File: src/rtl/dgio_mbox_if.sv
// dgio_mbox_if: word bus between the dgio PIM bridge (master) and the
// mailbox (slave).
//   write      master->slave  write strobe, one word per high cycle
//   writedata  master->slave  32-bit write data
//   address    master->slave  6-bit word address (reads and writes)
//   readdata   slave->master  registered read data, 1-cycle latency
//   irq        slave->master  registered level interrupt
interface dgio_mbox_if;
  logic        write;
  logic [31:0] writedata;
  logic [5:0]  address;
  logic [31:0] readdata;
  logic        irq;

  modport master (output write, writedata, address, input readdata, irq);
  modport slave  (input write, writedata, address, output readdata, irq);
endinterface

File: src/rtl/dgio_mbox.sv
// dgio_mbox: register-mapped mailbox behind the dgio PIM bridge.
// Provides ID, CTRL (irq enable, flush), masked W1C interrupt status,
// a scratch register, a TX FIFO (host -> user stream) and an RX FIFO
// (user stream -> host).
// Ports:
//   sys_clk, sys_rst_n  clock, asynchronous active-low reset
//   bus                 dgio_mbox_if slave: write/writedata/address in,
//                       readdata/irq out
//   tx_data/tx_valid    TX FIFO head word / not empty
//   tx_ready            user pops TX head when tx_valid & tx_ready
//   rx_data/rx_valid    user word offered to the RX FIFO
//   rx_ready            RX FIFO not full
module dgio_mbox #(
  parameter logic [31:0] C_ID      = 32'h4447_0100,
  parameter int          C_FIFO_AW = 4
) (
  input  logic        sys_clk,
  input  logic        sys_rst_n,
  dgio_mbox_if.slave  bus,
  output logic [31:0] tx_data,
  output logic        tx_valid,
  input  logic        tx_ready,
  input  logic [31:0] rx_data,
  input  logic        rx_valid,
  output logic        rx_ready
);

  localparam int Depth = 2 ** C_FIFO_AW;
  localparam logic [C_FIFO_AW:0] FullCount = {1'b1, {C_FIFO_AW{1'b0}}};
  localparam logic [C_FIFO_AW:0] OneCount  = {{C_FIFO_AW{1'b0}}, 1'b1};

  // FIFO storage; read combinationally so the head is show-ahead.
  logic [31:0] txMem [Depth];
  logic [31:0] rxMem [Depth];

  logic [C_FIFO_AW-1:0] txWrPtr, txRdPtr, rxWrPtr, rxRdPtr;
  logic [C_FIFO_AW:0]   txCount, rxCount;
  logic                 irqEn;
  logic [3:0]           irqStat, irqMask;
  logic [31:0]          scratch;
  logic [31:0]          readdataReg;
  logic                 irqReg;

  // Address decode of write strobes
  logic wrCtrl, wrIrqStat, wrIrqMask, wrTxData, wrRxPop, wrScratch;
  assign wrCtrl    = bus.write && (bus.address == 6'h01);
  assign wrIrqStat = bus.write && (bus.address == 6'h02);
  assign wrIrqMask = bus.write && (bus.address == 6'h03);
  assign wrTxData  = bus.write && (bus.address == 6'h04);
  assign wrRxPop   = bus.write && (bus.address == 6'h06);
  assign wrScratch = bus.write && (bus.address == 6'h08);

  logic txFull, txEmpty, rxFull, rxEmpty;
  assign txFull  = (txCount == FullCount);
  assign txEmpty = (txCount == '0);
  assign rxFull  = (rxCount == FullCount);
  assign rxEmpty = (rxCount == '0);

  // Stream handshakes depend only on registered counts.
  assign tx_valid = !txEmpty;
  assign rx_ready = !rxFull;
  assign tx_data  = txMem[txRdPtr];

  logic flush, txPush, txPop, rxPush, rxPop;
  assign flush  = wrCtrl && bus.writedata[1];
  // Full check uses the pre-pop count: a write into a full FIFO is dropped
  // even if the user pops in the same cycle.
  assign txPush = wrTxData && !txFull && !flush;
  assign txPop  = tx_valid && tx_ready;
  assign rxPush = rx_valid && rx_ready && !flush;
  assign rxPop  = wrRxPop && !rxEmpty;

  // Interrupt set events; a flush cycle raises none of them.
  logic [3:0] setBits, clrBits, irqStatNext;
  assign setBits[0] = rxPush && rxEmpty;
  assign setBits[1] = wrTxData && txFull && !flush;
  assign setBits[2] = wrRxPop && rxEmpty;
  assign setBits[3] = txPop && (txCount == OneCount) && !txPush && !flush;
  assign clrBits    = wrIrqStat ? bus.writedata[3:0] : 4'b0000;
  // Set wins over a same-cycle W1C.
  assign irqStatNext = (irqStat & ~clrBits) | setBits;

  // Read mux from pre-write state; sampled into readdataReg at the edge.
  logic [31:0] rdData;
  always_comb begin
    rdData = '0;
    case (bus.address)
      6'h00: rdData = C_ID;
      6'h01: rdData[0] = irqEn;
      6'h02: rdData[3:0] = irqStat;
      6'h03: rdData[3:0] = irqMask;
      6'h05: rdData = rxEmpty ? 32'h0 : rxMem[rxRdPtr];
      6'h07: begin
        rdData[7:0]  = 8'(txCount);
        rdData[15:8] = 8'(rxCount);
        rdData[16]   = txFull;
        rdData[17]   = txEmpty;
        rdData[18]   = rxFull;
        rdData[19]   = rxEmpty;
      end
      6'h08: rdData = scratch;
      default: rdData = '0;
    endcase
  end

  always_ff @(posedge sys_clk or negedge sys_rst_n) begin
    if (!sys_rst_n) begin
      txWrPtr     <= '0;
      txRdPtr     <= '0;
      txCount     <= '0;
      rxWrPtr     <= '0;
      rxRdPtr     <= '0;
      rxCount     <= '0;
      irqEn       <= 1'b0;
      irqStat     <= '0;
      irqMask     <= '0;
      scratch     <= '0;
      readdataReg <= '0;
      irqReg      <= 1'b0;
    end else begin
      readdataReg <= rdData;
      irqReg      <= irqEn && |(irqStat & irqMask);
      irqStat     <= irqStatNext;
      if (wrCtrl)    irqEn   <= bus.writedata[0];
      if (wrIrqMask) irqMask <= bus.writedata[3:0];
      if (wrScratch) scratch <= bus.writedata;

      if (flush) begin
        txWrPtr <= '0;
        txRdPtr <= '0;
        txCount <= '0;
        rxWrPtr <= '0;
        rxRdPtr <= '0;
        rxCount <= '0;
      end else begin
        if (txPush) txWrPtr <= txWrPtr + 1'b1;
        if (txPop)  txRdPtr <= txRdPtr + 1'b1;
        if (txPush && !txPop)      txCount <= txCount + 1'b1;
        else if (!txPush && txPop) txCount <= txCount - 1'b1;

        if (rxPush) rxWrPtr <= rxWrPtr + 1'b1;
        if (rxPop)  rxRdPtr <= rxRdPtr + 1'b1;
        if (rxPush && !rxPop)      rxCount <= rxCount + 1'b1;
        else if (!rxPush && rxPop) rxCount <= rxCount - 1'b1;
      end
    end
  end

  // Storage needs no reset: pointers and counts define what is valid.
  always_ff @(posedge sys_clk) begin
    if (txPush) txMem[txWrPtr] <= bus.writedata;
    if (rxPush) rxMem[rxWrPtr] <= rx_data;
  end

  assign bus.readdata = readdataReg;
  assign bus.irq      = irqReg;

endmodule

File: src/flat_wrapper.sv
// flat-port wrapper written by rule: the top's interface ports become plain ports
module dgio_mbox_flat 
#(
  parameter logic [31:0] C_ID      = 32'h4447_0100,
  parameter int          C_FIFO_AW = 4
)
  (sys_clk, sys_rst_n, tx_data, tx_valid, tx_ready, rx_data, rx_valid, rx_ready, bus_write, bus_writedata, bus_address, bus_readdata, bus_irq);
  dgio_mbox_if bus_i ();
  input  logic sys_clk;
  input  logic sys_rst_n;
  output logic [31:0] tx_data;
  output logic tx_valid;
  input  logic tx_ready;
  input  logic [31:0] rx_data;
  input  logic rx_valid;
  output logic rx_ready;
  input wire logic [$bits(bus_i.write)-1:0] bus_write;
  input wire logic [$bits(bus_i.writedata)-1:0] bus_writedata;
  input wire logic [$bits(bus_i.address)-1:0] bus_address;
  output wire logic [$bits(bus_i.readdata)-1:0] bus_readdata;
  output wire logic [$bits(bus_i.irq)-1:0] bus_irq;
  assign bus_i.write = bus_write;
  assign bus_i.writedata = bus_writedata;
  assign bus_i.address = bus_address;
  assign bus_readdata = bus_i.readdata;
  assign bus_irq = bus_i.irq;
  dgio_mbox #(.C_ID(C_ID), .C_FIFO_AW(C_FIFO_AW)) u_core (.sys_clk(sys_clk), .sys_rst_n(sys_rst_n), .bus(bus_i), .tx_data(tx_data), .tx_valid(tx_valid), .tx_ready(tx_ready), .rx_data(rx_data), .rx_valid(rx_valid), .rx_ready(rx_ready));
endmodule
File: config.mk
export PLATFORM = asap7
export DESIGN_NAME = dgio_mbox_flat
export DESIGN_NICKNAME = d
export VERILOG_FILES = /design/src/rtl/dgio_mbox_if.sv /design/src/rtl/dgio_mbox.sv /design/src/flat_wrapper.sv
export SDC_FILE = /design/constraint.sdc
export NUM_CORES = 1
export LEC_CHECK = 0
export BUFFER_PORTS_ARGS = -buffer_cell BUFx2_ASAP7_75t_R
export CORE_ASPECT_RATIO = 0.6
export CORE_UTILIZATION = 65
export CORNER = TC
export CTS_CLUSTER_DIAMETER = 25
export CTS_CLUSTER_SIZE = 10
export DETAILED_ROUTE_END_ITERATION = 7
export GPL_TIMING_DRIVEN = 0
export PLACE_DENSITY = 0.84
export SLEW_MARGIN = 20
export SYNTH_ARGS = -nofsm -noshare
export SYNTH_HDL_FRONTEND = slang
export SYNTH_SLANG_ARGS = --single-unit
export TNS_END_PERCENT = 10
File: constraint.sdc
# times in ps, capacitances in fF
create_clock -name sys_clk -period 690 [get_ports sys_clk]
set_input_delay 138 -clock sys_clk [delete_from_list [all_inputs] [get_ports sys_clk]]
set_output_delay 138 -clock sys_clk [all_outputs]
set_load 5 [all_outputs]
==> results of run 1 <==
flip-flops by register name (all words and copies together) (netlist names), 5 cells and up:
signal,flops
u_core.scratch,32
u_core.rxMem,512
u_core.rxCount,5
u_core.txMem,512
u_core.txCount,5
u_core.bus.readdata,32
critical path: stages (launching register included):
cell         delay, ps
DFFASRHQNx1         60
BUFx2               38
BUFx2               52
BUFx4f              45
BUFx2               55
OAI21x1             26
AND3x1              32
OR2x2               23
BUFx2               27
logic make-up (layout without fill, tap and decap cells):
logic type,Yosys count,in the layout
simple gates,1986,1986
compound gates,1799,1799
flops,1124,1124
buf+inv,1061,1372
xor+xnor,14,14
fa+ha+maj,2,2
other cells,1,100
cell type report:
class,instances,area (µm²)
flip-flops and latches,1124,337
fillers,5520,309
multi-input cells,3801,355
well taps,243,7.09
plain buffers,526,44.6
inverters,535,23.4
repair buffers,138,10.7
clock inverters,4,0.539
clock buffers,169,62.9
tie cells,100,4.37
synthesized netlist by cell type, types with 2 or more instances:
master       number  share of area, %
AND2x2           83              0.96
AND3x1           73              0.84
AND4x1           23              0.31
AND5x1           13              0.20
AO21x1         1127                13
AO221x1           6              0.12
AO32x1            2             0.031
AO33x2           28              0.54
AOI21x1           6             0.092
BUFx2           368               3.5
BUFx3            80              0.92
BUFx4f           18              0.28
BUFx6f           59               1.1
DFFASRHQNx1     100               5.0
DFFHQNx1       1024                39
FAx1              2             0.054
INVx1           535               3.1
NAND2x1         522               6.0
NOR2x1         1004                12
OA211x2         439               6.7
OA21x2          120               1.6
OA222x2           6              0.14
OA22x2            2             0.038
OAI21x1          59              0.91
OR2x2            40              0.46
OR3x1           207               2.4
OR4x1             8              0.11
OR4x2             2             0.031
OR5x1             4             0.061
XNOR2x2          14              0.30
power by group:
group	switching (µW)	internal (µW)
registers	429	2880
logic	1800	1610
clock network	828	2050
stage by stage:
step,instance area (µm²),setup WS (ps)
finish,845,74.6
global route,845,70.3
CTS,845,77.3
detailed placement,781,161
global placement,781,171
floorplan,764,199
routing by layer:
metal	vias up	wire length, µm	track usage (%)
M1	20334	-	-
M2	31065	7440	51.4
M3	7185	8770	32.8
M4	748	6100	14.5
M5	98	586	3.62
M6	2	153	0.698
M7	-	7	0.0557
how the worst max path moves through the flow:
| stage | depth (start not counted) | slack [ps] | end |
|---|---|---|---|
| 6_report | 8 | 75 | tx_data[20] |
| 5_1_grt | 8 | 70 | tx_data[20] |
| 4_1_cts | 8 | 77 | tx_data[20] |
| 3_5_place_dp | 13 | 161 | u_core.rxCount[3] |
| 3_3_place_gp | 13 | 171 | u_core.rxCount[3] |
| 2_1_floorplan | 13 | 199 | u_core.rxCount[3] |
==> run_results.csv, run 1 <==
group,metric,value,unit
grt,track_usage,20.5,%
worst_setup_path,r2r-start,"u_core.rxCount[2]",
run_status,status,"completed",
timing,fin_crit_sh,89.2,%
timing,worst_pin_slew,112,ps
cts,hold_buffers,0,
layout,final_cell_mix,"AO21x1 (1127), DFFHQNx1 (1024), NOR2x1 (1004), INVx1 (535), BUFx2 (533)",
power,ir_drop,4.48,mV
timing,finalHoldViolCount,0,
worst_setup_path,worstSetupPathType,"register to primary output",
synthesis,synth-compound-area-share,23.3,%
cts,cts_root_buf,"BUFx16f",
synthesis,yosysWarnings,1,
synthesis,synthSimpleGateAreaFrac,23.1,%
synthesis,synth_comb_area_leader,"compound AO/OA/AOI/OAI gates",
synthesis,ys_types,43,
route,drt_iter0_drc,1853,
worst_setup_path,reg2reg_depth,12,
route,vias_per_cell,8.95,
cts,clock-sinks,1124,
grt,grt_max_degree,44,
synthesis,synth_xor_area_share,0.296,%
synthesis,synthArstFlopShare,8.90,%
cts,cts_setup_buffers,0,
worst_setup_path,reg2reg_slack,226,ps
grt,grt_pass1_wl,32000,µm
timing,relSlewSlack,64.9,%
timing,slew_violations,0,
synthesis,syn_area_per_cell,0.127,µm²
place,port_buffers,136,
worst_setup_path,cp.arrival,477,ps
synthesis,synth_cells,5987,
layout,fin_util,73.2,%
worst_setup_path,endpoint_kind,"primary output",
timing,fin_crit,615,ps
die,die_w,46.1,µm
power,power_per_cell_area,11400,mW/mm²
grt,gr-total-overflow,0,
die,io_pins,142,
synthesis,ys_ff_latch,1124,
power,fin_total_pwr,9590,µW
cts,cts_max_path_buffers,3,
worst_setup_path,rr_endpoint,"u_core.rxCount[3]",
die,die-area,0.00131,mm²
synthesis,ys.flop_type,"DFFHQNx1",
die,num_rows,97,
cts,insertion_delay,111,ps
cts,cts_tree,"done",
route,final_antenna_net_count,0,
timing,rsz0062_at_grt,"no",
run,max_cap_violations,0,
die,chipHeight,28.5,µm
synthesis,ys_seq_area_share,44.3,%
synthesis,synth_area,759,µm²
route,drc,0,
grt,grt_pass1_vias,50574,
cts,clkSlewWorstSetupHoldPaths,12,ps
worst_setup_path,cp.required,552,ps
timing,finClkSkew,14.0,ps
layout,area_growth,11.3,%
layout,diodes,0,
timing,whs,38.7,ps
route,detail_route.wl_per_cell,3.47,µm
worst_setup_path,cp-start-kind,"register",
place,gp_congestion,0.672,
synthesis,synth_fa_ha_area_share,0.0538,%
route,routed_wl,23100,µm
worst_setup_path,startpoint,"u_core.txRdPtr[1]",
hold_path,hold_path_class,"input pin to async pin",
place,dp_hpwl,17200,µm
route,firstDrtPassIters,6,
layout,drive_gt1_share,24.7,%
die,start_util,65.8,%
worst_setup_path,worstPathMaxFanout,10,
power,leakage,0.772,µW
timing,setup_viol,0,
layout,instances_no_fill,6640,
layout,finalNetCount,6433,
cts,cts_buffers,130,
cts,postCtsResizedCells,0,
cts,htreeDepth,4,
layout,layout_commonest_cell,"AO21x1",
place,post-place-cells,6467,
route,num_vias,59432,
timing,max_freq,1.62,GHz
timing,fin_setup_tns,0,ps
die,core-area,0.00115,mm²
(Power assumes the default switching activity.)
==> run 2: changes to the inputs <==
--- a/config.mk
+++ b/config.mk
@@ -6,7 +6,7 @@
 export NUM_CORES = 1
 export LEC_CHECK = 0
 export BUFFER_PORTS_ARGS = -buffer_cell BUFx2_ASAP7_75t_R
-export CORE_ASPECT_RATIO = 0.6
+export CORE_MARGIN = 2
 export CORE_UTILIZATION = 65
 export CORNER = TC
 export CTS_CLUSTER_DIAMETER = 25
==> run_results.csv, run 2 (synthesized netlist as in run 1, its figures left out) <==
group,metric,value,unit
route,m3_length,11000,µm
place,dp_hpwl,16100,µm
worst_setup_path,rr_endpoint,"u_core.rxCount[3]",
hold_path,hold_path_class,"input pin to async pin",
route,wl_m2,6180,µm
layout,diodes,0,
worst_setup_path,cp-start-kind,"register",
die,num_rows,125,
place,gp_congestion,0.660,
cts,cts_setup_buffers,0,
worst_setup_path,endpoint_kind,"primary output",
layout,final_cell_mix,"AO21x1 (1127), DFFHQNx1 (1024), NOR2x1 (1004), INVx1 (535), BUFx2 (529)",
power,leakage,0.742,µW
cts,cts_max_path_buffers,3,
timing,fin_crit,628,ps
worst_setup_path,startpoint,"u_core.txRdPtr[1]",
layout,layout_commonest_cell,"AO21x1",
place,post-place-cells,6537,
worst_setup_path,r2r-start,"u_core.rxCount[2]",
timing,rsz0062_at_grt,"no",
timing,max_freq,1.59,GHz
die,start_util,66.0,%
worst_setup_path,worstSetupPathType,"register to primary output",
power,ir_drop,5.78,mV
die,io_pins,142,
worst_setup_path,cp.required,552,ps
cts,cts_tree,"done",
worst_setup_path,worstPathMaxFanout,10,
timing,fin_ws,62.5,ps
timing,setup_viol,0,
cts,clkSlewWorstSetupHoldPaths,11,ps
grt,grt_pass1_vias,49243,
run,max_cap_violations,0,
timing,relSlewSlack,68.8,%
route,drc,0,
die,die_w,38.2,µm
route,firstDrtPassIters,6,
route,wl_m4,3070,µm
timing,slew_violations,0,
layout,drive_gt1_share,24.6,%
layout,top_regs,"u_core.rxMem x512, u_core.txMem x512",
route,num_vias,56801,
cts,clock-sinks,1124,
layout,register_area,337,µm²
route,routed_wl,21700,µm
power,fin_total_pwr,8860,µW
timing,finClkSkew,15.2,ps
run_status,status,"completed",
layout,area_growth,9.29,%
timing,fin_crit_sh,90.9,%
cts,hold_buffers,0,
cts,insertion_delay,123,ps
route,drt_iter0_drc,1518,
layout,instances_no_fill,6704,
timing,worst_pin_slew,99.9,ps
cts,htreeDepth,4,
place,place_ws,160,ps
worst_setup_path,crit_end,"tx_data[19]",
route,detail_route.wl_per_cell,3.23,µm
grt,grt_pass1_wl,30500,µm
cts,cts_root_buf,"BUFx8",
die,die-area,0.00146,mm²
layout,finalNetCount,6433,
place,port_buffers,136,
grt,gr-total-overflow,0,
power,power_per_cell_area,10700,mW/mm²
layout,multi_input_area,355,µm²
cts,cts_buffers,130,
worst_setup_path,cp.arrival,490,ps
grt,track_usage,17.3,%
die,chipHeight,38.2,µm
route,final_antenna_net_count,0,
grt,grt_max_degree,48,
worst_setup_path,reg2reg_depth,12,
die,core-area,0.00115,mm²
timing,finalHoldViolCount,0,
route,vias_per_cell,8.47,
timing,fin_setup_tns,0,ps
timing,whs,22.0,ps
cts,postCtsResizedCells,0,
worst_setup_path,reg2reg_slack,230,ps
layout,fill_cells,5763,
-- run 2: per-stage QoR --
stage | cell area, µm² | utilization (%)
floorplan | 764 | -
global placement | 783 | 68.1
detailed placement | 784 | 68.1
CTS | 830 | 72.2
global route | 830 | 72.2
finish | 830 | 72.2
-- run 2: worst min-delay path by stage --
stage | from | to | depth (start not counted)
final | sys_rst_n | u_core.bus.readdata[8] | 1
after global routing | sys_rst_n | u_core.bus.readdata[8] | 1
after global placement | u_core.irqEn | u_core.bus.irq | 1
after detailed placement | u_core.rxMem[10][20] | u_core.rxMem[10][20] | 2
after floorplan | u_core.irqEn | u_core.bus.irq | 1
after CTS | sys_rst_n | u_core.bus.readdata[8] | 1
-- run 2: critical path: stages (launching register included) --
cell and delay (ps):
DFFASRHQNx1 60, BUFx2 37, BUFx2 54, BUFx4f 46, BUFx2 51, OAI21x1 31, AND3x1 32, AO21x1 21
BUFx2 30
-- run 2: layout make-up --
class	count	area share, %
multi-input combinational	3801	42.7
sequential	1124	40.6
clock buffer	162	5.47
buffer	526	5.38
inverter	535	2.82
timing repair buffer	138	1.30
tap	313	1.10
tie	100	0.527
clock inverter	5	0.111
-- run 2: power breakdown --
group | total (µW) | switching, µW | internal [µW]
combinational | 3350 | 1740 | 1610
sequential | 3310 | 426 | 2890
clock | 2200 | 819 | 1380
-- run 2: routing by layer --
metal | vias up | track usage (%) | part of all wire, %
M3 | 5253 | 37.8 | 51
M6 | 6 | 0 | 0.17
M7 | - | 0.164 | 0.12
M4 | 834 | 5.30 | 14
M2 | 30356 | 34.2 | 29
M5 | 24 | 6.87 | 6.4
M1 | 20328 | - | -
